## src/rtl/fcpu_pkg.sv

```systemverilog
// Shared CPU definitions: opcode encoding, widths, and the memory-access
// result record with its store classifier.
package fcpu_pkg;

  localparam int INSTR_W  = 6;
  localparam int DATA_W   = 32;
  localparam int RSV_ID_W = 4;

  typedef enum logic [INSTR_W-1:0] {
    I_NOP     = 6'd0,
    I_LOAD    = 6'd1,
    I_LOADB   = 6'd2,
    I_STORE   = 6'd4,
    I_STOREB  = 6'd5,
    I_STORER  = 6'd6,
    I_STORET  = 6'd7,
    I_STORETB = 6'd8,
    I_OUTPUT  = 6'd9,
    I_ADD     = 6'd10
  } opcode_e;

  typedef struct packed {
    logic [RSV_ID_W-1:0] rob_id;
    logic [DATA_W-1:0]   data;
  } mau_result_t;

  typedef enum logic {
    TX_IDLE = 1'b0,
    TX_SEND = 1'b1
  } tx_state_e;

  function automatic logic is_store(input logic [INSTR_W-1:0] op);
    case (op)
      I_STORE, I_STOREB, I_STORER, I_STORET, I_STORETB: return 1'b1;
      default:                                          return 1'b0;
    endcase
  endfunction

endpackage

```

## src/rtl/fifo.sv

```systemverilog
// Synchronous FIFO with 2**FIFO_DEPTH_W entries; head is visible on o_rdata
// whenever o_empty is low. Push and pop may occur in the same cycle.
module fifo #(
  parameter int DATA_W       = 8,
  parameter int FIFO_DEPTH_W = 2
) (
  input  logic              clk,
  input  logic              nrst,
  input  logic              i_push,
  input  logic [DATA_W-1:0] i_wdata,
  input  logic              i_pop,
  output logic [DATA_W-1:0] o_rdata,
  output logic              o_empty,
  output logic              o_full
);

  localparam int DEPTH = 1 << FIFO_DEPTH_W;

  logic [DATA_W-1:0]       r_mem [DEPTH];
  logic [FIFO_DEPTH_W-1:0] r_wptr;
  logic [FIFO_DEPTH_W-1:0] r_rptr;
  logic [FIFO_DEPTH_W:0]   r_count;
  logic                    w_push;
  logic                    w_pop;

  assign w_push  = i_push & ~o_full;
  assign w_pop   = i_pop & ~o_empty;
  assign o_rdata = r_mem[r_rptr];
  assign o_empty = (r_count == (FIFO_DEPTH_W+1)'(0));
  assign o_full  = (r_count == (FIFO_DEPTH_W+1)'(DEPTH));

  always_ff @(posedge clk) begin
    if (w_push) r_mem[r_wptr] <= i_wdata;
  end

  always_ff @(posedge clk) begin
    if (!nrst) begin
      r_wptr  <= '0;
      r_rptr  <= '0;
      r_count <= '0;
    end else begin
      if (w_push) r_wptr <= r_wptr + FIFO_DEPTH_W'(1);
      if (w_pop)  r_rptr <= r_rptr + FIFO_DEPTH_W'(1);
      case ({w_push, w_pop})
        2'b10:   r_count <= r_count + (FIFO_DEPTH_W+1)'(1);
        2'b01:   r_count <= r_count - (FIFO_DEPTH_W+1)'(1);
        default: r_count <= r_count;
      endcase
    end
  end

endmodule

```

## src/rtl/memory_access_unit.sv

```systemverilog
// Executes in-order LOAD/STORE/OUTPUT requests against the data RAM and UART,
// returning load results on a private CDB port through a credit-guarded FIFO.
module memory_access_unit
  import fcpu_pkg::*;
#(
  parameter int MEM_ADDR_W   = 16,
  parameter int MEM_LATENCY  = 2,
  parameter int RESULT_DEPTH = 4
) (
  input  logic                         clk,
  input  logic                         nrst,
  input  logic                         i_valid,
  input  logic [INSTR_W-1:0]           i_opcode,
  input  logic [RSV_ID_W-1:0]          i_rsv_id,
  input  logic [DATA_W-1:0]            i_address,
  input  logic [DATA_W-1:0]            i_data,
  output logic                         i_ready,
  output logic [MEM_ADDR_W-1:0]        mem_addr,
  output logic [DATA_W-1:0]            mem_wdata,
  output logic                         mem_we,
  output logic                         mem_re,
  input  logic [DATA_W-1:0]            mem_rdata,
  output logic                         tx_valid,
  output logic [7:0]                   tx_data,
  input  logic                         tx_ready,
  input  logic                         rx_valid,
  input  logic [7:0]                   rx_data,
  output logic                         rx_ready,
  output logic [RSV_ID_W+DATA_W-1:0]   o_cdb,
  output logic                         o_cdb_valid,
  input  logic                         o_cdb_ready
);

  localparam int CDB_W        = RSV_ID_W + DATA_W;
  localparam int CRED_W       = $clog2(RESULT_DEPTH + 1);
  localparam int FIFO_DEPTH_W = $clog2(RESULT_DEPTH);

  logic                r_pipe_vld [MEM_LATENCY];
  logic [RSV_ID_W-1:0] r_pipe_rob [MEM_LATENCY];
  logic [CRED_W-1:0]   r_credits;
  tx_state_e           r_state;
  tx_state_e           w_next;
  logic [7:0]          r_tx_data;

  logic w_is_store, w_is_output, w_is_mmio, w_ready;
  logic w_st_acc, w_ld_acc, w_mmio_acc, w_out_acc;
  logic w_push, w_pop, w_empty, w_full;
  mau_result_t       w_push_data;
  logic [CDB_W-1:0]  w_head;

  assign w_is_store  = is_store(i_opcode);
  assign w_is_output = (i_opcode == I_OUTPUT);
  assign w_is_mmio   = !w_is_store && !w_is_output && (i_address == '1);

  // MMIO loads wait for an empty result path so they cannot overtake RAM loads.
  always_comb begin
    if (w_is_store)       w_ready = 1'b1;
    else if (w_is_output) w_ready = (r_state == TX_IDLE);
    else if (w_is_mmio)   w_ready = (r_credits == CRED_W'(0)) && rx_valid;
    else                  w_ready = (r_credits < CRED_W'(RESULT_DEPTH));
  end

  assign w_st_acc   = i_valid && w_ready && w_is_store;
  assign w_out_acc  = i_valid && w_ready && w_is_output;
  assign w_mmio_acc = i_valid && w_ready && w_is_mmio;
  assign w_ld_acc   = i_valid && w_ready && !w_is_store && !w_is_output && !w_is_mmio;

  assign i_ready   = w_ready;
  assign mem_we    = w_st_acc;
  assign mem_re    = w_ld_acc;
  assign mem_addr  = (w_st_acc || w_ld_acc) ? i_address[MEM_ADDR_W-1:0] : '0;
  assign mem_wdata = w_st_acc ? i_data : '0;
  assign rx_ready  = w_mmio_acc;

  always_ff @(posedge clk) begin
    for (int i = 0; i < MEM_LATENCY; i++) begin
      if (!nrst)       r_pipe_vld[i] <= 1'b0;
      else if (i == 0) r_pipe_vld[i] <= w_ld_acc;
      else             r_pipe_vld[i] <= r_pipe_vld[i-1];
    end
  end

  always_ff @(posedge clk) begin
    r_pipe_rob[0] <= i_rsv_id;
    for (int i = 1; i < MEM_LATENCY; i++) r_pipe_rob[i] <= r_pipe_rob[i-1];
  end

  // Pipe exit and MMIO accept are exclusive: MMIO requires zero credits.
  always_comb begin
    if (r_pipe_vld[MEM_LATENCY-1]) begin
      w_push_data.rob_id = r_pipe_rob[MEM_LATENCY-1];
      w_push_data.data   = mem_rdata;
    end else begin
      w_push_data.rob_id = i_rsv_id;
      w_push_data.data   = {{(DATA_W-8){1'b0}}, rx_data};
    end
  end

  assign w_push = (r_pipe_vld[MEM_LATENCY-1] || w_mmio_acc) && !w_full;
  assign w_pop  = o_cdb_valid && o_cdb_ready;

  fifo #(
    .DATA_W      (CDB_W),
    .FIFO_DEPTH_W(FIFO_DEPTH_W)
  ) u_result_fifo (
    .clk    (clk),
    .nrst   (nrst),
    .i_push (w_push),
    .i_wdata(w_push_data),
    .i_pop  (w_pop),
    .o_rdata(w_head),
    .o_empty(w_empty),
    .o_full (w_full)
  );

  assign o_cdb       = w_head;
  assign o_cdb_valid = !w_empty;

  always_ff @(posedge clk) begin
    if (!nrst) begin
      r_credits <= '0;
    end else begin
      case ({w_ld_acc || w_mmio_acc, w_pop})
        2'b10:   r_credits <= r_credits + CRED_W'(1);
        2'b01:   r_credits <= r_credits - CRED_W'(1);
        default: r_credits <= r_credits;
      endcase
    end
  end

  always_ff @(posedge clk) begin
    if (!nrst) begin
      r_state   <= TX_IDLE;
      r_tx_data <= 8'h00;
    end else begin
      r_state <= w_next;
      if (w_out_acc) r_tx_data <= i_data[7:0];
    end
  end

  always_comb begin
    w_next = r_state;
    case (r_state)
      TX_IDLE: w_next = w_out_acc ? TX_SEND : TX_IDLE;
      TX_SEND: w_next = tx_ready ? TX_IDLE : TX_SEND;
      default: w_next = TX_IDLE;
    endcase
  end

  always_comb begin
    tx_valid = (r_state == TX_SEND);
    tx_data  = r_tx_data;
  end

endmodule

```

## config.mk

```make
export PLATFORM = ihp-sg13g2
export DESIGN_NAME = memory_access_unit
export DESIGN_NICKNAME = d
export VERILOG_FILES = /design/src/rtl/fcpu_pkg.sv /design/src/rtl/fifo.sv /design/src/rtl/memory_access_unit.sv
export SDC_FILE = /design/constraint.sdc
export NUM_CORES = 1
export LEC_CHECK = 0
export ABC_AREA = 1
export BUFFER_PORTS_ARGS = -buffer_cell sg13g2_buf_2
export CAP_MARGIN = 10
export CORE_UTILIZATION = 54
export DETAILED_ROUTE_END_ITERATION = 16
export PLACE_DENSITY = 0.82
export SLEW_MARGIN = 40
export SYNTH_ARGS = -nofsm -noshare
export SYNTH_HDL_FRONTEND = slang
export SYNTH_SLANG_ARGS = --single-unit
```

## constraint.sdc

```tcl
create_clock -name clk -period 2 [get_ports clk]
set_clock_uncertainty 0.05 [all_clocks]
set_input_delay 0 -clock clk [delete_from_list [all_inputs] [get_ports clk]]
set_output_delay 0 -clock clk [all_outputs]
set_load 0.005 [all_outputs]
```

==> metrics.txt, run 1 <==
Tap Count 0; class of the worst hold path input pin to flop; failing checks fanout limit; Post-Syn Area 16400 µm²; Setup Fix Bufs, Post-CTS 0; Final HPWL DP 26.9 mm; first-pass GRT wire length 55.4 mm; outcome finished, violations left; post-route antenna net violation count 0; Period Utilization, post-route 90.6%; RSZ-0062 raised after global routing no; Sink Count 175; Clock Latency Late Sink 370 ps; gpl congestion 0.677; critical path cell sequence nor2_1 -> nand2_1 -> nand3_1 -> inv_1 -> a22oi_1 -> and2_1 -> nand2_2 -> buf_1 -> buf_1 -> nor2b_1 -> buf_2; Tot Pwr between 10 and 15 mW; port bufs 217; Vias 8146; Cell variety after synth 31; final WL 35.6 mm; Yosys warning total 1; Finished Layout Cells 1565; Num CTS Buffers 49; design area 22000 µm²; Crit path top cell by count buf_1; post-layout net count 1672; Core Region around 30000 µm²; drc violations 0; Root Buffer buf_8; largest net degree at the start of global routing 17; part of the Yosys area used for sequential elements 52.1%; CP max stage cell dfrbpq_1; worst-path maximum fanout 8; leakage 648 nW; setup TNS 0 ps; R2R setup slack 230 ps; I/O Pins 218; reg2reg start r_credits[0]; P&R area growth vs syn 33.9%; Worst EP required 1950 ps; most used flip-flop cell after synthesis dfrbpq_1; Worst Max-Slew Pin Slew 365 ps; Starting Density 55.5%; maximum vdd drop 0.00978 V; # diodes 0; Final Util between 70 and 80%; max_cap viols 0; fillcell total 1298; Die H 210 µm; clock-pin slew of the registers on the worst-case setup and hold paths roughly 30 ps; critical path class flop to output port; cts repair resizes 0; CP Launch Point r_credits[0]; Worst Reg-to-Reg Cells 14; Setup crit end mem_wdata[20]; Max Freq 552 MHz; Final Hold Fails 0; Worst path depth 11; vias in the first global route 8484; Power Density 473 nW/µm²; Slew Viols, Final 0; Buf/Inv on CP 4; max-fanout violation count 1; Period minus WS final 1810 ps; Routed WL per cell ~23 µm; Via-to-Cell Ratio about 5.2; Row Count 45; CP Launch Type flop; Placement Cell Area 19500 µm²; setup violators final 0; Die ar. 43900 µm²; Die Width approximately 210 µm; post-placement cell count 1445; initial antenna violation count 0; hold buffers post-CTS 56; DR pass1 iterations 5; share of post-route cells with drive strength above 1 25.0%; total track usage 10.7%; RR Endpoint u_result_fifo.r_mem[0][22]; Rel. slew slack between 80% and 90%; Avg Inst Size Synth 16.2 µm²; DRT iter0 DRCs 402; GR Overflow Total 0; crit end category output port; CTS Buffer Depth 3; H-tree levels 5; TritonCTS clock tree built; flops & latches, synth around 180; Max stage delay on crit path 180 ps; Worst Path Arrival 1760 ps; CP delay by family, top simple AND/OR/NAND/NOR gates; Mapped Cells 1016
==> cells by family after synthesis <==
logic type / synth area share (%)
flops: 52.1
buf+inv: 9.17
mux: 1.37
other cells: 0.0441
simple gates: 20.1
compound gates: 17.2
==> final cells by class <==
class                   count  area [µm²]  share of cell area (%)
clock inverters            15        81.6                   0.371
clock buffers              49        1500                    6.83
multi-input cells         693        6360                    28.9
tie cells                 175        1270                    5.77
inverters                  80         448                    2.04
repair buffers            378        3780                    17.2
flip-flops and latches    175        8570                    38.9
==> flip-flops by register name (all words and copies together), names as in the netlist, named ones only <==
name / flops
tx_data: 8
r_credits: 3
r_pipe_vld: 2
u_result_fifo.r_wptr: 2
u_result_fifo.r_mem: 144
r_pipe_rob: 8
u_result_fifo.r_count: 3
tx_valid: 1
u_result_fifo.r_rptr: 2
==> layer usage <==
metal / wire (µm) / vias up / track usage, %
Metal1: - / 4377 / -
Metal2: 18800 / 3608 / 26.4
Metal3: 16100 / 161 / 17.2
Metal4: 678 / 0 / 0
Metal5: 0 / - / 0
==> layout by cell type, fill, tap and decap left out, drive strengths merged, types with 37 or more instances in the layout <==
cell type / n
buf: 371
nand2: 217
dfrbpq: 175
tiehi: 175
a21oi: 159
nor2: 102
inv: 95
o21ai: 83
dlygate4sd3: 56
nor2b: 52
a22oi: 37
==> worst min-delay path by stage <==
stage / start / slack [ps] / cells after the start / end
after floorplan: i_rsv_id[0] / -20 / 0 / r_pipe_rob[0][0]
after global placement: i_rsv_id[2] / 50 / 1 / r_pipe_rob[0][2]
after detailed placement: i_rsv_id[2] / 50 / 1 / r_pipe_rob[0][2]
after CTS: i_valid / 3 / 7 / u_result_fifo.r_wptr[0]
after global routing: i_rsv_id[1] / 30 / 2 / r_pipe_rob[0][1]
final: i_valid / 10 / 7 / u_result_fifo.r_wptr[0]
==> stage by stage <==
stage               setup WS, ps  hold slack [ps]
floorplan                    662            -17.8
finish                       189             12.6
CTS                          219             3.38
detailed placement           236             52.1
global placement             330             50.7
global route                13.9             34.1
==> synth_stat cells (4+ instances only) <==
| library cell | instances | area, µm² |
|---|---|---|
| nor3_1 | 6 | 54.4 |
| buf_16 | 8 | 363 |
| a21oi_2 | 41 | 595 |
| dfrbpq_1 | 175 | 8570 |
| mux2_2 | 4 | 79.8 |
| inv_1 | 77 | 419 |
| nand2_2 | 28 | 305 |
| mux2_1 | 8 | 145 |
| nand3_1 | 9 | 81.6 |
| buf_8 | 9 | 212 |
| nand4_1 | 6 | 65.3 |
| o21ai_1 | 83 | 753 |
| a21oi_1 | 118 | 1070 |
| nand2_1 | 189 | 1370 |
| buf_4 | 16 | 232 |
| nor2_1 | 73 | 530 |
| nor2_2 | 29 | 316 |
| nor2b_1 | 51 | 463 |
| buf_1 | 31 | 225 |
| a22oi_1 | 37 | 401 |
==> power by group <==
| group | internal (mW) | switching (mW) |
|---|---|---|
| clock network | 2.39 | 1.14 |
| logic | 0.649 | 0.797 |
| registers | 5.27 | 0.169 |
==> worst register-to-register path, delay by kind of cell, from the launching register on <==
family,cells,stage delay [ps]
and+or+nand+nor,9,850
buffers and inverters,4,530
AOI/OAI and AO/OA,1,40
DFF,1,180
(Power assumes the default switching activity.)
==> inputs of run 2 (changes only) <==
--- a/config.mk
+++ b/config.mk
@@ -9,6 +9,7 @@
 export BUFFER_PORTS_ARGS = -buffer_cell sg13g2_buf_2
 export CAP_MARGIN = 10
 export CORE_UTILIZATION = 54
+export CTS_BUF_LIST = sg13g2_buf_4
 export DETAILED_ROUTE_END_ITERATION = 16
 export PLACE_DENSITY = 0.82
 export SLEW_MARGIN = 40
==> run 2 against run 1 <==
Hold slack better by 30 ps. Critical endpoint is now mem_wdata[26]. The run still ends with fanout limit unresolved. Largest power group unchanged. Routed wire length shrank 1.2%. Sequential share of layout area up 1.3 points. Global-route usage shrank 0.14 points. Flip-flop and latch count unchanged. Count of clock-buffer cells in the layout unchanged.
==> metrics.txt, run 2 (synthesis gave the netlist of run 1 again) <==
outcome finished, violations left; failing checks fanout limit; crit end category output port; maximum vdd drop 0.00508 V; Row Count 45; Period Utilization, post-route 90.7%; class of the worst hold path input pin to flop; Placement Cell Area 19500 µm²; most frequent cells in the layout buf_2 (228), nand2_1 (189), dfrbpq_1 (175), tiehi (175), a21oi_1 (118); Setup Fix Bufs, Post-CTS 0; Final HPWL DP 26.9 mm; CP delay by family, top simple AND/OR/NAND/NOR gates; first-pass GRT wire length roughly 55 mm; Worst Reg-to-Reg Cells 14; R2R setup slack 240 ps; worst-path maximum fanout 8; Hold EP r_pipe_rob[0][3]; critical path cell sequence nor2_1 -> nand2_1 -> nand3_1 -> inv_1 -> a22oi_1 -> and2_1 -> nand2_2 -> buf_2 -> buf_1 -> nor2b_1 -> buf_2; Tap Count 0; RSZ-0062 raised after global routing no; Die Width ~210 µm; critical path class flop to output port; post-route antenna net violation count 0; TritonCTS clock tree built; I/O Pins 218; Via-to-Cell Ratio 5.14; setup violators final 0; max_cap viols 0; CP Launch Type flop; post-layout net count 1678; Crit path top cell by count buf_2; Die H 210 µm; design area 21300 µm²; largest net degree at the start of global routing 17; max-fanout violation count 1; total track usage 10.5%; Power Density 405 nW/µm²; RR Endpoint u_result_fifo.r_mem[0][22]; Finished Layout Cells 1571; Routed WL per cell roughly 22 µm; Rel. slew slack between 80% and 90%; hold depth 2; Metal4 Resource Use GR 0.0700%; post-placement cell count 1445; Worst EP required 1950 ps; Max stage delay on crit path 190 ps; vias in the first global route 8459; Sink Count ~180; GR Layer Usage Metal2 approximately 26%; Max Freq 551 MHz; Clock Latency Late Sink 390 ps; Final Hold Fails 0; initial antenna violation count 0; clock-pin slew of the registers on the worst-case setup and hold paths 50 ps; Metal3 WL 16.0 mm; drc violations 0; Num CTS Buffers 49; CTS Buffer Depth 3; reg2reg start r_credits[0]; Die ar. 43900 µm²; Vias 8080; H-tree levels 5; CP max stage cell dfrbpq_1; commonest non-fill, non-tap cell in the layout buf_2; WL Metal2 18.1 mm; gpl congestion around 0.68; DRT iter0 DRCs 425; # diodes 0; DR pass1 iterations 5; Period minus WS final 1810 ps; number of flip-flops in the largest register 144; Buf/Inv on CP 4; fillcell total 1380; leakage 659 nW; final WL between 30 and 40 mm; Starting Density roughly 56%; Root Buffer buf_4; Worst Path Arrival 1760 ps; Worst Max-Slew Pin Slew 362 ps; share of post-route cells with drive strength above 1 between 20% and 30%; Metal3 Use GR between 15 and 20%; setup TNS 0 ps; Core Region 29600 µm²; Min-Delay Startpoint i_rsv_id[3]; Slew Viols, Final 0; GR Overflow Total 0; Most flops, register u_result_fifo.r_mem; P&R area growth vs syn 29.7%; GRT busiest layer Metal2; port bufs between 200 and 250; Metal4 wire length 937 µm
-- run 2: how the worst max path moves through the flow --
stage               slack (ps)          from  depth (start not counted)                    endpoint
floorplan                  660  r_credits[0]                         14   u_result_fifo.r_mem[1][2]
global placement           330  r_credits[0]                         11  u_result_fifo.r_mem[2][25]
detailed placement         240  r_credits[0]                         14  u_result_fifo.r_mem[0][22]
CTS                        190  r_credits[0]                         11               mem_wdata[12]
global route                10  r_credits[1]                         14  u_result_fifo.r_mem[0][21]
finish                     190  r_credits[0]                         11               mem_wdata[26]
-- run 2: power breakdown --
group	total (mW)	switching (mW)	internal (mW)
sequential	5.42	0.170	5.25
combinational	1.44	0.788	0.656
clock	1.79	0.866	0.919
-- run 2: through the flow --
| stage | power [mW] | util (%) | worst slack (ps) | hold WS, ps |
|---|---|---|---|---|
| after floorplan | 6.22 | - | 662 | -17.8 |
| after global placement | 6.77 | 65.8 | 330 | 50.7 |
| after detailed placement | 6.83 | 65.9 | 236 | 52.1 |
| after CTS | 8.67 | 71.8 | 189 | 0.243 |
| after global routing | 9.02 | 72.0 | 14.2 | 8.12 |
| final | 8.65 | 72.0 | 186 | 42.5 |
-- run 2: timing repair --
action,in CTS,in global routing
hold buffers,59,3
endpoints found under the hold margin,171,3
setup endpoints to repair,0,6
gates resized for setup,0,2
-- run 2: layout make-up --
| type | count | area [µm²] | share of cell area [%] |
|---|---|---|---|
| clock buffers | 49 | 711 | 3.33 |
| repair buffers | 384 | 3880 | 18.2 |
| clock inverters | 15 | 81.6 | 0.383 |
| inverters | 80 | 448 | 2.10 |
| multi-input cells | 693 | 6360 | 29.8 |
| tie cells | 175 | 1270 | 5.95 |
| flip-flops and latches | 175 | 8570 | 40.2 |
-- run 2: layer usage --
metal / vias up / share of wire, %
Metal3: 153 / 46
Metal2: 3546 / 52
Metal5: - / 0
Metal4: 0 / 2.7
Metal1: 4381 / -
-- run 2: worst register-to-register path: stages (launching register included) --
cell,delay (ps)
dfrbpq_1,190
nor2_1,120
nand2_1,70
nand3_1,70
nand4_1,150
nor2_2,90
nor2_2,40
nor2b_2,130
nand3_1,150
buf_1,180
buf_1,110
buf_1,130
buf_4,100
nand2_1,40
o21ai_1,40
